File: config.mk
export PLATFORM = ihp-sg13g2
export DESIGN_NAME = contador16_ctrl
export DESIGN_NICKNAME = d
export VERILOG_FILES = /design/src/rtl/contador16_ctrl.sv
export SDC_FILE = /design/constraint.sdc
export NUM_CORES = 1
export LEC_CHECK = 0
export BUFFER_PORTS_ARGS = -buffer_cell sg13g2_buf_2
export CORE_MARGIN = 24
export CORE_UTILIZATION = 50
export CTS_CLUSTER_DIAMETER = 120
export DETAILED_ROUTE_END_ITERATION = 10
export PLACE_DENSITY = 0.83
export SLEW_MARGIN = 0
export SYNTH_ARGS = -nofsm -noshare
export SYNTH_HDL_FRONTEND = slang
export SYNTH_SLANG_ARGS = --single-unit
export TNS_END_PERCENT = 5
File: constraint.sdc
create_clock -name clk -period 1.2 [get_ports clk]
set_input_delay 0.06 -clock clk [delete_from_list [all_inputs] [get_ports clk]]
set_output_delay 0.06 -clock clk [all_outputs]
set_load 0.01 [all_outputs]
File: src/rtl/contador16_ctrl.sv
// Command sequencer for a 16-bit cascaded counter: one load/count command at a time,
// early stop on target match, completion status and wrap accounting.
module contador16_ctrl #(
  parameter int unsigned W      = 16,
  parameter int unsigned STEP_W = 16,
  parameter int unsigned SETTLE = 2
) (
  input  logic          clk,
  input  logic          reset,
  input  logic          cmd_valid,
  output logic          cmd_ready,
  input  logic [1:0]    cmd_op,
  input  logic [W-1:0]  cmd_data,
  input  logic          cmd_tgt_en,
  input  logic [W-1:0]  cmd_target,
  input  logic          abort,
  output logic          cnt_enb,
  output logic [1:0]    cnt_modo,
  output logic [W-1:0]  cnt_D,
  input  logic [W-1:0]  cnt_Q,
  input  logic [3:0]    cnt_RCO,
  output logic          busy,
  output logic          done,
  output logic [1:0]    status,
  output logic [7:0]    wrap_cnt
);

  localparam int unsigned SetW = (SETTLE > 1) ? $clog2(SETTLE) : 1;

  typedef enum logic [2:0] {StIdle, StLoad, StSettle, StRun, StDone} state_e;

  state_e            state_q, state_d;
  logic [1:0]        op_q, op_d;
  logic [W-1:0]      data_q, data_d;
  logic [W-1:0]      target_q, target_d;
  logic              tgt_en_q, tgt_en_d;
  logic [STEP_W-1:0] remaining_q, remaining_d;
  logic [SetW-1:0]   settle_q, settle_d;
  logic [1:0]        status_q, status_d;
  logic [7:0]        wrap_q, wrap_d;

  logic accept;
  logic tgt_hit;
  logic unused_rco;

  // Only the full-width carry/borrow matters; the nibble carries are internal to the counter.
  assign unused_rco = ^cnt_RCO[2:0];

  assign accept   = cmd_valid & cmd_ready;
  assign tgt_hit  = tgt_en_q & (cnt_Q == target_q);
  assign busy     = (state_q != StIdle);
  assign done     = (state_q == StDone);
  assign status   = status_q;
  assign wrap_cnt = wrap_q;

  always_comb begin
    state_d     = state_q;
    op_d        = op_q;
    data_d      = data_q;
    target_d    = target_q;
    tgt_en_d    = tgt_en_q;
    remaining_d = remaining_q;
    settle_d    = settle_q;
    status_d    = status_q;
    wrap_d      = wrap_q;
    cmd_ready   = 1'b0;
    cnt_enb     = 1'b0;
    cnt_modo    = 2'b00;
    cnt_D       = '0;

    unique case (state_q)
      StIdle: begin
        cmd_ready = ~reset;
        if (accept) begin
          op_d     = cmd_op;
          data_d   = cmd_data;
          tgt_en_d = cmd_tgt_en;
          target_d = cmd_target;
          wrap_d   = 8'd0;
          status_d = 2'b00;
          if (cmd_op == 2'b11) begin
            state_d = StLoad;
          end else if (STEP_W'(cmd_data) == '0) begin
            state_d  = StDone;
            status_d = 2'b11;
          end else begin
            state_d     = StRun;
            remaining_d = STEP_W'(cmd_data);
          end
        end
      end
      StLoad: begin
        // The load is driven this cycle even if aborted; it cannot be taken back.
        cnt_enb  = 1'b1;
        cnt_modo = 2'b11;
        cnt_D    = data_q;
        settle_d = SetW'(SETTLE - 1);
        if (abort) begin
          state_d  = StDone;
          status_d = 2'b10;
        end else begin
          state_d = StSettle;
        end
      end
      StSettle: begin
        if (abort) begin
          state_d  = StDone;
          status_d = 2'b10;
        end else if (settle_q == '0) begin
          state_d  = StDone;
          status_d = 2'b00;
        end else begin
          settle_d = settle_q - 1'b1;
        end
      end
      StRun: begin
        cnt_modo = op_q;
        if (abort) begin
          state_d  = StDone;
          status_d = 2'b10;
        end else if (tgt_hit) begin
          // Match is checked before stepping so the counter never overshoots.
          state_d  = StDone;
          status_d = 2'b01;
        end else begin
          cnt_enb     = 1'b1;
          remaining_d = remaining_q - 1'b1;
          if (cnt_RCO[3] && (wrap_q != 8'hFF)) begin
            wrap_d = wrap_q + 8'd1;
          end
          if (remaining_q == STEP_W'(1)) begin
            state_d  = StDone;
            status_d = 2'b00;
          end
        end
      end
      StDone: begin
        state_d = StIdle;
      end
      default: begin
        state_d = StIdle;
      end
    endcase
  end

  always_ff @(posedge clk) begin
    if (reset) begin
      state_q     <= StIdle;
      op_q        <= 2'b00;
      data_q      <= '0;
      target_q    <= '0;
      tgt_en_q    <= 1'b0;
      remaining_q <= '0;
      settle_q    <= '0;
      status_q    <= 2'b00;
      wrap_q      <= 8'd0;
    end else begin
      state_q     <= state_d;
      op_q        <= op_d;
      data_q      <= data_d;
      target_q    <= target_d;
      tgt_en_q    <= tgt_en_d;
      remaining_q <= remaining_d;
      settle_q    <= settle_d;
      status_q    <= status_d;
      wrap_q      <= wrap_d;
    end
  end

endmodule

==> results of run 1 <==
## area by class of cell
class / instances / area (um^2)
Fill cell: 552 / 3079
Multi-Input combinational cell: 352 / 3480
Timing Repair Buffer: 258 / 2616
Inverter: 31 / 181.4
Tie cell: 65 / 471.7
Clock inverter: 15 / 81.65
Sequential cell: 65 / 3197
Clock buffer: 17 / 391.9
## layer usage
layer	vias up	part of all wire, %
Metal2	2112	52
Metal4	5	10
Metal5	-	0.12
Metal3	323	38
Metal1	2260	-
## power groups by stage
stage	clock [mW]	combinational [mW]	sequential (mW)
after detailed placement	0	2.23	3.80
after global placement	0	2.15	3.78
after CTS	1.72	2.53	3.77
after floorplan	0	1.45	3.76
after global routing	1.84	2.99	3.82
final	1.72	2.75	3.79
## critical path, delay by kind of cell (launching register included)
| kind | cells | cell delay [ns] |
|---|---|---|
| compound gates | 1 | 0.12 |
| xor+xnor | 1 | 0.09 |
| simple gates | 3 | 0.47 |
| buf+inv | 4 | 0.36 |
| flops | 1 | 0.19 |
## cells by family (layout without fill, tap and decap cells)
group | after synthesis | count (layout) | synth area share, %
simple gates | 206 | 206 | 25.76
flops | 65 | 65 | 44.67
xor+xnor | 18 | 18 | 3.665
buf+inv | 65 | 321 | 7.407
other cells | 1 | 65 | 0.1018
compound gates | 124 | 124 | 17.38
mux | 4 | 4 | 1.018
## cell usage after synthesis, drive strengths merged
| master | number |
|---|---|
| nor2 | 18 |
| nor3 | 18 |
| and3 | 3 |
| or2 | 7 |
| nand3b | 2 |
| xor2 | 1 |
| o21ai | 66 |
| nor4 | 12 |
| tiehi | 1 |
| a22oi | 7 |
| a221oi | 4 |
| and2 | 21 |
| a21o | 19 |
| buf | 34 |
| mux2 | 4 |
| nand3 | 5 |
| xnor2 | 17 |
| nand2b | 9 |
| or4 | 1 |
| nor2b | 5 |
| nand4 | 13 |
| inv | 31 |
| or3 | 5 |
| dfrbpq | 65 |
| nand2 | 87 |
| a21oi | 28 |
## metrics by stage
stage / TNS [ns] / power [mW] / util (%) / instance area (um^2)
2_1_floorplan: -0.1536 / 5.205 / - / 7601
3_3_place_gp: -3.741 / 5.938 / 66.45 / 8970
3_5_place_dp: -5.636 / 6.034 / 66.45 / 8970
4_1_cts: -8.720 / 8.023 / 76.28 / 10300
5_1_grt: -11.37 / 8.658 / 77.19 / 10420
6_report: -8.039 / 8.259 / 77.19 / 10420
## registers in the layout, summed over array words and instances (netlist names)
register / flops
data_q: 16
wrap_cnt: 8
tgt_en_q: 1
settle_q: 1
state_q: 3
target_q: 16
op_q: 2
status: 2
remaining_q: 16
## worst paths after layout
| kind | startpoint | endpoint | cells after the start |
|---|---|---|---|
| worst max register to register | target_q[3] | wrap_cnt[3] | 8 |
| worst min register to register | data_q[6] | data_q[6] | 2 |
| worst max-delay path | target_q[3] | cnt_enb | 9 |
| worst min-delay path | cmd_data[14] | remaining_q[14] | 4 |
## what timing repair did
item,CTS,global route
endpoints found under the hold margin,39,0
hold buffers,37,0
resized for setup,28,28
pin swaps,22,21
setup buffers,15,6
setup endpoints to repair,78,74
==> results by group, run 1 <==
Worst setup path
  – Critical path's slowest cell: sg13g2_nand4_1
  – Data required time at the worst endpoint: 1.14 ns
  – Arrival time at the worst endpoint: 1.58 ns
  – Start-to-end type of the worst setup path: register to output port
  – Maximum single-stage delay on the critical path: 0.21 ns
  – Chain of cells forming the critical path: xnor2_1 -> nand4_1 -> or3_1 -> buf_2 -> o21ai_1 -> buf_1 -> buf_1 -> nand2b_1 -> buf_2
  – Reg2reg setup slack: -0.27 ns
  – Type of element launching the critical path: register
  – Type of element capturing the critical path: output port
  – Largest fanout of any net on the critical path: 2

Floorplanning
  – Number of well taps: 0
  – Total Die Area: 28020 um^2
  – Chip Width: 167.4 um
  – Die height: 167.4 um
  – Effective utilization at floorplan: 52.81%
  – I/O pin count: 91
  – Number of cell rows: 30
  – Floorplan Core Area: 13500 um^2

Power and ir drop
  – Leak: 277.2 nW
  – Part of the power in combinational logic: 33.3%
  – Reg power frac: 45.9%
  – Power Dens Cells: 792.6 nW/um^2
  – Sw power: 2.341 mW
  – VDD IR max: 12.21 mV
  – Clock network fraction of total power: 20.8%
  – Sw Ratio: 28.34%
  – P_int: 5.918 mW

Global route
  – Metal3 Track Usage GR: 13.28%
  – Metal2 GRT Util: 26.78%
  – Metal4 GRT Util: 0.6021%
  – Antenna violations before repair: 0
  – Global-route wire length before repair: 31.49 mm
  – Overall overflow remaining after global route: 0
  – Pin count of the biggest net entering global routing: 17
  – Busiest grt layer: Metal2
  – Number of global-route vias before repair: 4626
  – Combined global-route utilization of all metal layers: 9.761%

CTS
  – Worst-Skew Late Latency: 0.33 ns
  – Clock-pin slew reported for the worst setup and hold paths after clock tree synthesis: 0.04 ns
  – Cell chosen for the clock root: sg13g2_buf_4
  – Total CTS buffers: 17
  – Maximum root-to-sink buffer count: 2
  – TritonCTS Sinks: 65
  – Number of H-tree branching levels: 4
  – TritonCTS clock tree: done

STA
  – Max-fanout violation count: 1
  – Worst clock skew: 0.003863 ns
  – Final worst hold slack: 0.04139 ns
  – Final period utilization: 136.5%
  – Upper clock frequency limit: 610.3 MHz
  – Final setup violating endpoints: 46
  – Fin worst setup slack: -0.4386 ns
  – Number of max-slew violations in the final report: 0
  – Min Tclk post-route: 1.639 ns
  – RSZ-0062 raised after global routing: yes
  – Final Hold Violating Endpoints: 0
  – Worst slew margin relative to its limit: 89.30%
  – Slew at the pin closest to its max-slew limit: 0.2684 ns

Finish
  – Number of nets in the final layout: 849
  – Antenna diode count: 0
  – Commonest cells after routing, fill and taps aside: 109 x sg13g2_buf_2, 93 x sg13g2_buf_1, 86 x sg13g2_nand2_1
  – Non-Filler Instances: 803
  – Proportion of layout cells with a drive suffix above 1: 22.04%
  – Post-synthesis to final-layout area growth: 46.17%
  – Most common library cell in the layout ignoring fill and taps: sg13g2_buf_2

Place
  – Worst Setup Slack post-DPL: -0.1735 ns
  – Count of input and output buffers: 87
  – Number of placed cells counting well taps: 718
  – Hpwl dp: 14.19 mm
  – Global placement routability congestion: 0.5521

Detailed routing
  – First-pass detailed-route iteration total: 5
  – Total length of routed wires: 20.40 mm
  – Detailed-routed wire length on Metal4: 2.105 mm
  – Number of remaining DRC errors: 0
  – Post-detailed-route count of antenna-violating nets: 0
  – Metal3 wirelength from detailed routing: 7.759 mm
  – Average routed wire per standard cell: 25.40 um
  – Total vias in the final route: 4700
  – Metal2 wire length: 10.51 mm
  – Iteration-0 DRC Markers: 348
  – Via density: 5.853

Logic synthesis
  – Average instance area after synthesis: 14.76 um^2
  – Cell types occupying the most area after synthesis: sg13g2_dfrbpq_1 45%, sg13g2_nand2_1 8.8%, sg13g2_o21ai_1 8.4%
  – Yosys cell types: 36
  – Largest area contributor in the netlist: sg13g2_dfrbpq_1
  – Yosys top cell area share: 44.67%
  – Number of warning messages in the yosys log: 1
  – Cell area after technology mapping: 7129 um^2
  – Part of the Yosys area used for sequential elements: 44.67%
  – Yosys reg bits: 65
  – Synthesized netlist cell count: 483

Worst hold path
  – Type of the tightest min-delay check: primary input to register

Status
  – Failing checks: fanout limit, setup timing
  – Run status: complete, but fails checks

Run
  – Max Cap Viol: 0
(Power assumes the default switching activity.)
==> run 2: changes to the inputs <==
--- a/config.mk
+++ b/config.mk
@@ -5,12 +5,14 @@
 export SDC_FILE = /design/constraint.sdc
 export NUM_CORES = 1
 export LEC_CHECK = 0
-export BUFFER_PORTS_ARGS = -buffer_cell sg13g2_buf_2
+export BUFFER_PORTS_ARGS = -buffer_cell sg13g2_buf_4
 export CORE_MARGIN = 24
 export CORE_UTILIZATION = 50
 export CTS_CLUSTER_DIAMETER = 120
 export DETAILED_ROUTE_END_ITERATION = 10
+export GPL_TIMING_DRIVEN = 0
 export PLACE_DENSITY = 0.83
+export REMOVE_ABC_BUFFERS = 1
 export SLEW_MARGIN = 0
 export SYNTH_ARGS = -nofsm -noshare
 export SYNTH_HDL_FRONTEND = slang
==> results by group, run 2 (synthesis results as in run 1) <==
Finish
  – Proportion of layout cells with a drive suffix above 1: 23.30% (+1.3 points)
  – Commonest cells after routing, fill and taps aside: 91 x sg13g2_buf_4, 84 x sg13g2_nand2_1, 66 x sg13g2_o21ai_1
  – Antenna diode count: 0 (unchanged)
  – Area taken by flip-flops and latches: 3197 um^2 (unchanged)
  – Area occupied by multi-input gates: 3462 um^2 (-0.52%)
  – Finished Cell Area: 10500 um^2 (+0.73%)
  – Layout fillers: 540 (-2.2%)
  – Top Registers: data_q (16), remaining_q (16), target_q (16)
  – Post-synthesis to final-layout area growth: 47.24%
  – Most common library cell in the layout ignoring fill and taps: sg13g2_buf_4
  – Number of nets in the final layout: 780 (-8.1%)

Global route
  – Global-route wire length before repair: 29.30 mm (-7.0%)
  – Overall overflow remaining after global route: 0 (unchanged)
  – Pin count of the biggest net entering global routing: 17 (unchanged)
  – Number of global-route vias before repair: 4207 (-9.1%)
  – Antenna violations before repair: 0 (unchanged)
  – Combined global-route utilization of all metal layers: 9.093% (-0.67 points)

Status
  – Run status: complete, but fails checks
  – Failing checks: fanout limit, setup timing

STA
  – Final worst hold slack: 0.01674 ns (-0.02465 ns)
  – Final Hold Violating Endpoints: 0 (unchanged)
  – Worst clock skew: 0.004924 ns (+0.001061 ns)
  – Max-fanout violation count: 1 (unchanged)
  – Fin worst setup slack: -0.2760 ns (+0.1626 ns)
  – RSZ-0062 raised after global routing: yes
  – Min Tclk post-route: 1.476 ns (-0.1626 ns)
  – Final period utilization: 123.0% (-14 points)
  – Worst slew margin relative to its limit: 85.11% (-4.2 points)
  – Slew at the pin closest to its max-slew limit: 0.3733 ns (+0.1049 ns)
  – Final setup violating endpoints: 38 (-17%)
  – Upper clock frequency limit: 677.5 MHz (+11%)
  – Number of max-slew violations in the final report: 0 (unchanged)

Worst setup path
  – Start-to-end type of the worst setup path: primary input to register
  – Reg2reg setup slack: -0.26 ns (about the same)
  – Crit path capture: remaining_q[3]
  – Type of element launching the critical path: primary input
  – Capture point of the worst reg-to-reg path: remaining_q[3]
  – Data required time at the worst endpoint: 1.42 ns (+0.28 ns)
  – Worst setup path start: reset
  – Arrival time at the worst endpoint: 1.69 ns (+0.11 ns)
  – Type of element capturing the critical path: register
  – Largest fanout of any net on the critical path: 8 (+6)
  – R2R depth: 10 (+2)
  – Start of the worst register-to-register path: target_q[0]

Place
  – Worst Setup Slack post-DPL: -0.8054 ns (-0.6319 ns)
  – Post-Place Cell Area: 8802 um^2 (-1.9%)
  – Global placement routability congestion: 0.5360 (-2.9%)
  – Hpwl dp: 13.32 mm (-6.1%)
  – Count of input and output buffers: 87 (unchanged)

Floorplanning
  – I/O pin count: 91 (unchanged)
  – Effective utilization at floorplan: 52.81% (unchanged)
  – Chip Width: 167.4 um (unchanged)
  – Floorplan Core Area: 13500 um^2 (unchanged)
  – Number of cell rows: 30 (unchanged)
  – Total Die Area: 28020 um^2 (unchanged)
  – Die height: 167.4 um (unchanged)
  – Number of well taps: 0 (unchanged)

Detailed routing
  – Detailed-routed wire length on Metal4: 1.634 mm (-22%)
  – Highest metal layer used by the detailed router: Metal5
  – First-pass detailed-route iteration total: 5 (unchanged)
  – Iteration-0 DRC Markers: 475 (+36%)
  – Via density: 5.997 (+2.5%)
  – Metal2 wire length: 10.50 mm (-0.10%)
  – Total vias in the final route: 4402 (-6.3%)
  – Average routed wire per standard cell: 26.90 um (+5.9%)
  – Post-detailed-route count of antenna-violating nets: 0 (unchanged)
  – Metal3 wirelength from detailed routing: 7.502 mm (-3.3%)
  – Number of remaining DRC errors: 0 (unchanged)
  – Total length of routed wires: 19.74 mm (-3.2%)

CTS
  – Clock-pin slew reported for the worst setup and hold paths after clock tree synthesis: 0.03 ns (about the same)
  – Maximum root-to-sink buffer count: 2 (unchanged)
  – Number of H-tree branching levels: 4 (unchanged)
  – Total CTS buffers: 17 (unchanged)
  – Cell chosen for the clock root: sg13g2_buf_4
  – Worst-Skew Late Latency: 0.34 ns (about the same)
  – TritonCTS Sinks: 65 (unchanged)
  – TritonCTS clock tree: done

Worst hold path
  – Min-delay src: cmd_data[5]
  – Type of the tightest min-delay check: primary input to register

Power and ir drop
  – Power Dens Cells: 777.5 nW/um^2 (-1.9%)
  – Leak: 282.1 nW (+1.7%)
  – VDD IR max: 17.81 mV (+46%)

Run
  – Max Cap Viol: 0 (unchanged)
run 2: cell type report:
type | instances | area share (%)
Timing Repair Buffer | 189 | 25.88
Inverter | 31 | 1.677
Tie cell | 65 | 4.494
Multi-Input combinational cell | 352 | 32.98
Sequential cell | 65 | 30.46
Clock buffer | 17 | 3.734
Clock inverter | 15 | 0.7779
run 2: how the worst min path moves through the flow:
stage,slack [ns],cells after the start,end
2_1_floorplan,0.11,1,remaining_q[0]
4_1_cts,0.003,4,remaining_q[4]
6_report,0.02,4,remaining_q[5]
3_5_place_dp,0.22,3,target_q[10]
3_3_place_gp,0.22,3,target_q[8]
5_1_grt,0.01,4,remaining_q[11]
run 2: worst max-delay path: stages:
cell,delay (ns)
sg13g2_buf_4,0.05
sg13g2_buf_1,0.14
sg13g2_buf_2,0.15
sg13g2_inv_1,0.04
sg13g2_buf_1,0.15
sg13g2_buf_4,0.16
sg13g2_buf_2,0.14
sg13g2_nand4_1,0.15
sg13g2_a21oi_1,0.10
sg13g2_a22oi_1,0.10
sg13g2_buf_4,0.11
sg13g2_buf_2,0.10
sg13g2_a21oi_1,0.11
sg13g2_a21o_1,0.11
run 2: stage by stage:
step	setup TNS, ns	power (mW)	util, %	instances
2_1_floorplan	-58.45	5.036	-	513
3_3_place_gp	-99.31	5.677	62.94	600
3_5_place_dp	-24.56	5.839	65.20	642
4_1_cts	-5.859	7.935	76.20	727
5_1_grt	-9.758	8.540	77.76	734
6_report	-6.272	8.161	77.76	734
run 2: where the power goes:
| part | internal (mW) | total, mW | switching, mW |
|---|---|---|---|
| registers | 3.60 | 3.82 | 0.227 |
| logic | 1.29 | 2.62 | 1.34 |
| clock network | 1.04 | 1.71 | 0.672 |
run 2: metal layers:
metal / vias up / track usage (%)
Metal1: 2117 / -
Metal2: 1992 / 24.75
Metal3: 279 / 12.64
Metal4: 14 / 0.3644
Metal5: - / 0.03747
run 2: what timing repair did:
item / CTS / global route
hold buffers: 37 / 1
setup buffers: 16 / 6
gates resized for setup: 64 / 23
pin swaps: 20 / 15
setup endpoints to repair: 77 / 70
hold endpoints to repair: 39 / 1
==> run 3: changes to the inputs <==
--- a/config.mk
+++ b/config.mk
@@ -8,10 +8,11 @@
 export BUFFER_PORTS_ARGS = -buffer_cell sg13g2_buf_4
 export CORE_MARGIN = 24
 export CORE_UTILIZATION = 50
+export CTS_BUF_LIST = sg13g2_buf_2 sg13g2_buf_4 sg13g2_buf_8
 export CTS_CLUSTER_DIAMETER = 120
 export DETAILED_ROUTE_END_ITERATION = 10
 export GPL_TIMING_DRIVEN = 0
-export PLACE_DENSITY = 0.83
+export PLACE_DENSITY = 0.75
 export REMOVE_ABC_BUFFERS = 1
 export SLEW_MARGIN = 0
 export SYNTH_ARGS = -nofsm -noshare
==> results by group, run 3 (synthesis results as in run 1) <==
Worst hold path
  – Worst hold path endpoint: remaining_q[5]
  – Worst hold path depth: 4 (unchanged)
  – Type of the tightest min-delay check: primary input to register
  – Min-delay src: cmd_data[5]

Detailed routing
  – Post-detailed-route count of antenna-violating nets: 0 (unchanged)
  – Total length of routed wires: 18.07 mm (-8.5%)
  – Via density: 5.721 (-4.6%)
  – Average routed wire per standard cell: 24.59 um (-8.6%)
  – Number of remaining DRC errors: 0 (unchanged)
  – Iteration-0 DRC Markers: 289 (-39%)
  – Total vias in the final route: 4205 (-4.5%)
  – First-pass detailed-route iteration total: 5 (unchanged)

Finish
  – Top Registers: data_q (16), remaining_q (16), target_q (16)
  – Antenna diode count: 0 (unchanged)
  – Number of nets in the final layout: 781 (+0.13%)
  – Commonest cells after routing, fill and taps aside: 97 x sg13g2_buf_4, 86 x sg13g2_nand2_1, 66 x sg13g2_o21ai_1
  – Proportion of layout cells with a drive suffix above 1: 22.72% (-0.58 points)
  – Most common library cell in the layout ignoring fill and taps: sg13g2_buf_4
  – Post-synthesis to final-layout area growth: 44.82%
  – Core occupancy in the finished layout: 76.48% (-1.3 points)
  – Finished Cell Area: 10320 um^2 (-1.6%)
  – Layout fillers: 557 (+3.1%)

Worst setup path
  – Arrival time at the worst endpoint: 1.71 ns (+0.02 ns)
  – Largest fanout of any net on the critical path: 8 (unchanged)
  – Data required time at the worst endpoint: 1.42 ns (about the same)
  – Type of element capturing the critical path: register
  – R2R depth: 9 (-1)
  – Start of the worst register-to-register path: target_q[10]
  – Start-to-end type of the worst setup path: register to register
  – Type of element launching the critical path: register
  – Worst setup path start: target_q[10]
  – Capture point of the worst reg-to-reg path: remaining_q[3]
  – Reg2reg setup slack: -0.30 ns (-0.04 ns)

Global route
  – Pin count of the biggest net entering global routing: 17 (unchanged)
  – Number of global-route vias before repair: 4244 (+0.88%)
  – Overall overflow remaining after global route: 0 (unchanged)
  – Global-route wire length before repair: 28.72 mm (-2.0%)
  – Antenna violations before repair: 0 (unchanged)
  – Combined global-route utilization of all metal layers: 8.905% (-0.19 points)

Power and ir drop
  – Power Dens Cells: 771.8 nW/um^2 (-0.73%)
  – P_int: 5.831 mW (-1.6%)
  – Sw Ratio: 26.82% (-0.56 points)
  – VDD IR max: 12.31 mV (-31%)
  – Part of the power in combinational logic: 30.8% (-1.3 points)
  – Sw power: 2.137 mW (-4.4%)
  – Reg power frac: 47.9% (+1.0 points)
  – Clock network fraction of total power: 21.3% (+0.3 points)
  – Leak: 288.6 nW (+2.3%)

Floorplanning
  – Floorplan Core Area: 13500 um^2 (unchanged)
  – Chip Width: 167.4 um (unchanged)
  – I/O pin count: 91 (unchanged)
  – Number of well taps: 0 (unchanged)
  – Die height: 167.4 um (unchanged)
  – Total Die Area: 28020 um^2 (unchanged)
  – Effective utilization at floorplan: 52.81% (unchanged)
  – Number of cell rows: 30 (unchanged)

CTS
  – Total CTS buffers: 17 (unchanged)
  – Worst-Skew Late Latency: 0.33 ns (about the same)
  – TritonCTS clock tree: done
  – TritonCTS Sinks: 65 (unchanged)
  – Clock-pin slew reported for the worst setup and hold paths after clock tree synthesis: 0.03 ns (about the same)
  – Cell chosen for the clock root: sg13g2_buf_4
  – Maximum root-to-sink buffer count: 2 (unchanged)
  – Number of H-tree branching levels: 4 (unchanged)

STA
  – Max-fanout violation count: 1 (unchanged)
  – RSZ-0062 raised after global routing: yes
  – Final worst hold slack: 0.01493 ns (-0.001803 ns)
  – Worst clock skew: 0.002831 ns (-0.002092 ns)
  – Final period utilization: 124.8% (+1.8 points)
  – Slew at the pin closest to its max-slew limit: 0.4081 ns (+0.03485 ns)
  – Final setup violating endpoints: 41 (+7.9%)
  – Fin worst setup slack: -0.2977 ns (-0.02167 ns)
  – Worst slew margin relative to its limit: 83.72% (-1.4 points)
  – Final Hold Violating Endpoints: 0 (unchanged)
  – Upper clock frequency limit: 667.7 MHz (-1.4%)
  – Min Tclk post-route: 1.498 ns (+0.02167 ns)
  – Number of max-slew violations in the final report: 0 (unchanged)

Run
  – Max Cap Viol: 0 (unchanged)

Place
  – Global placement routability congestion: 0.5198 (-3.0%)
  – Hpwl dp: 13.66 mm (+2.5%)
  – Worst Setup Slack post-DPL: -0.7089 ns (+0.09654 ns)
  – Count of input and output buffers: 87 (unchanged)
  – Post-Place Cell Area: 8787 um^2 (-0.16%)

Status
  – Failing checks: fanout limit, setup timing
  – Run status: complete, but fails checks
## run 3: layout make-up
type	instances	area (um^2)	area share [%]
flip-flops and latches	65	3201	31.00
clock inverters	15	81.65	0.7909
clock buffers	17	391.9	3.796
tie cells	65	471.7	4.569
repair buffers	190	2542	24.62
inverters	31	172.4	1.670
multi-input cells	352	3464	33.55
## run 3: how the worst max path moves through the flow
stage,slack (ns),cells after the start,to
after floorplan,-1.17,5,wrap_cnt[2]
after global placement,-1.80,5,wrap_cnt[4]
after detailed placement,-0.71,9,remaining_q[7]
after CTS,-0.23,7,cnt_enb
after global routing,-0.38,8,remaining_q[9]
final,-0.30,9,remaining_q[3]
## run 3: critical path, cell delays in order, from the launching register on
cell             delay (ns)
sg13g2_dfrbpq_2        0.19
sg13g2_xnor2_1         0.09
sg13g2_nand4_1         0.12
sg13g2_buf_2           0.11
sg13g2_or3_1           0.19
sg13g2_buf_1           0.09
sg13g2_o21ai_1         0.17
sg13g2_a221oi_1        0.14
sg13g2_buf_2           0.16
sg13g2_a21o_1          0.12
## run 3: metrics by stage
stage / TNS, ns / total power, mW / cells
floorplan: -58.45 / 5.036 / 513
global placement: -100.71 / 5.687 / 600
detailed placement: -22.14 / 5.848 / 640
CTS: -5.201 / 7.918 / 734
global route: -10.61 / 8.369 / 735
finish: -6.250 / 7.968 / 735
## run 3: per-layer routing
layer	global-route usage, %	wire length [um]	vias to the layer above
Metal5	0	7	-
Metal4	0.3644	989	4
Metal3	12.94	7484	182
Metal2	23.55	9589	1898
Metal1	-	-	2121
## run 3: what timing repair did
item,CTS,global route
setup buffers,23,1
pin swaps,22,12
endpoints found under the setup margin,80,69
hold endpoints to repair,42,0
hold buffers,39,0
resized for setup,54,13
## run 3: power groups by stage
| stage | sequential (mW) | clock (mW) | combinational (mW) |
|---|---|---|---|
| final | 3.81 | 1.70 | 2.45 |
| after global routing | 3.85 | 1.84 | 2.69 |
| after CTS | 3.80 | 1.74 | 2.38 |
| after detailed placement | 3.82 | 0 | 2.03 |
| after global placement | 3.83 | 0 | 1.86 |
| after floorplan | 3.78 | 0 | 1.25 |
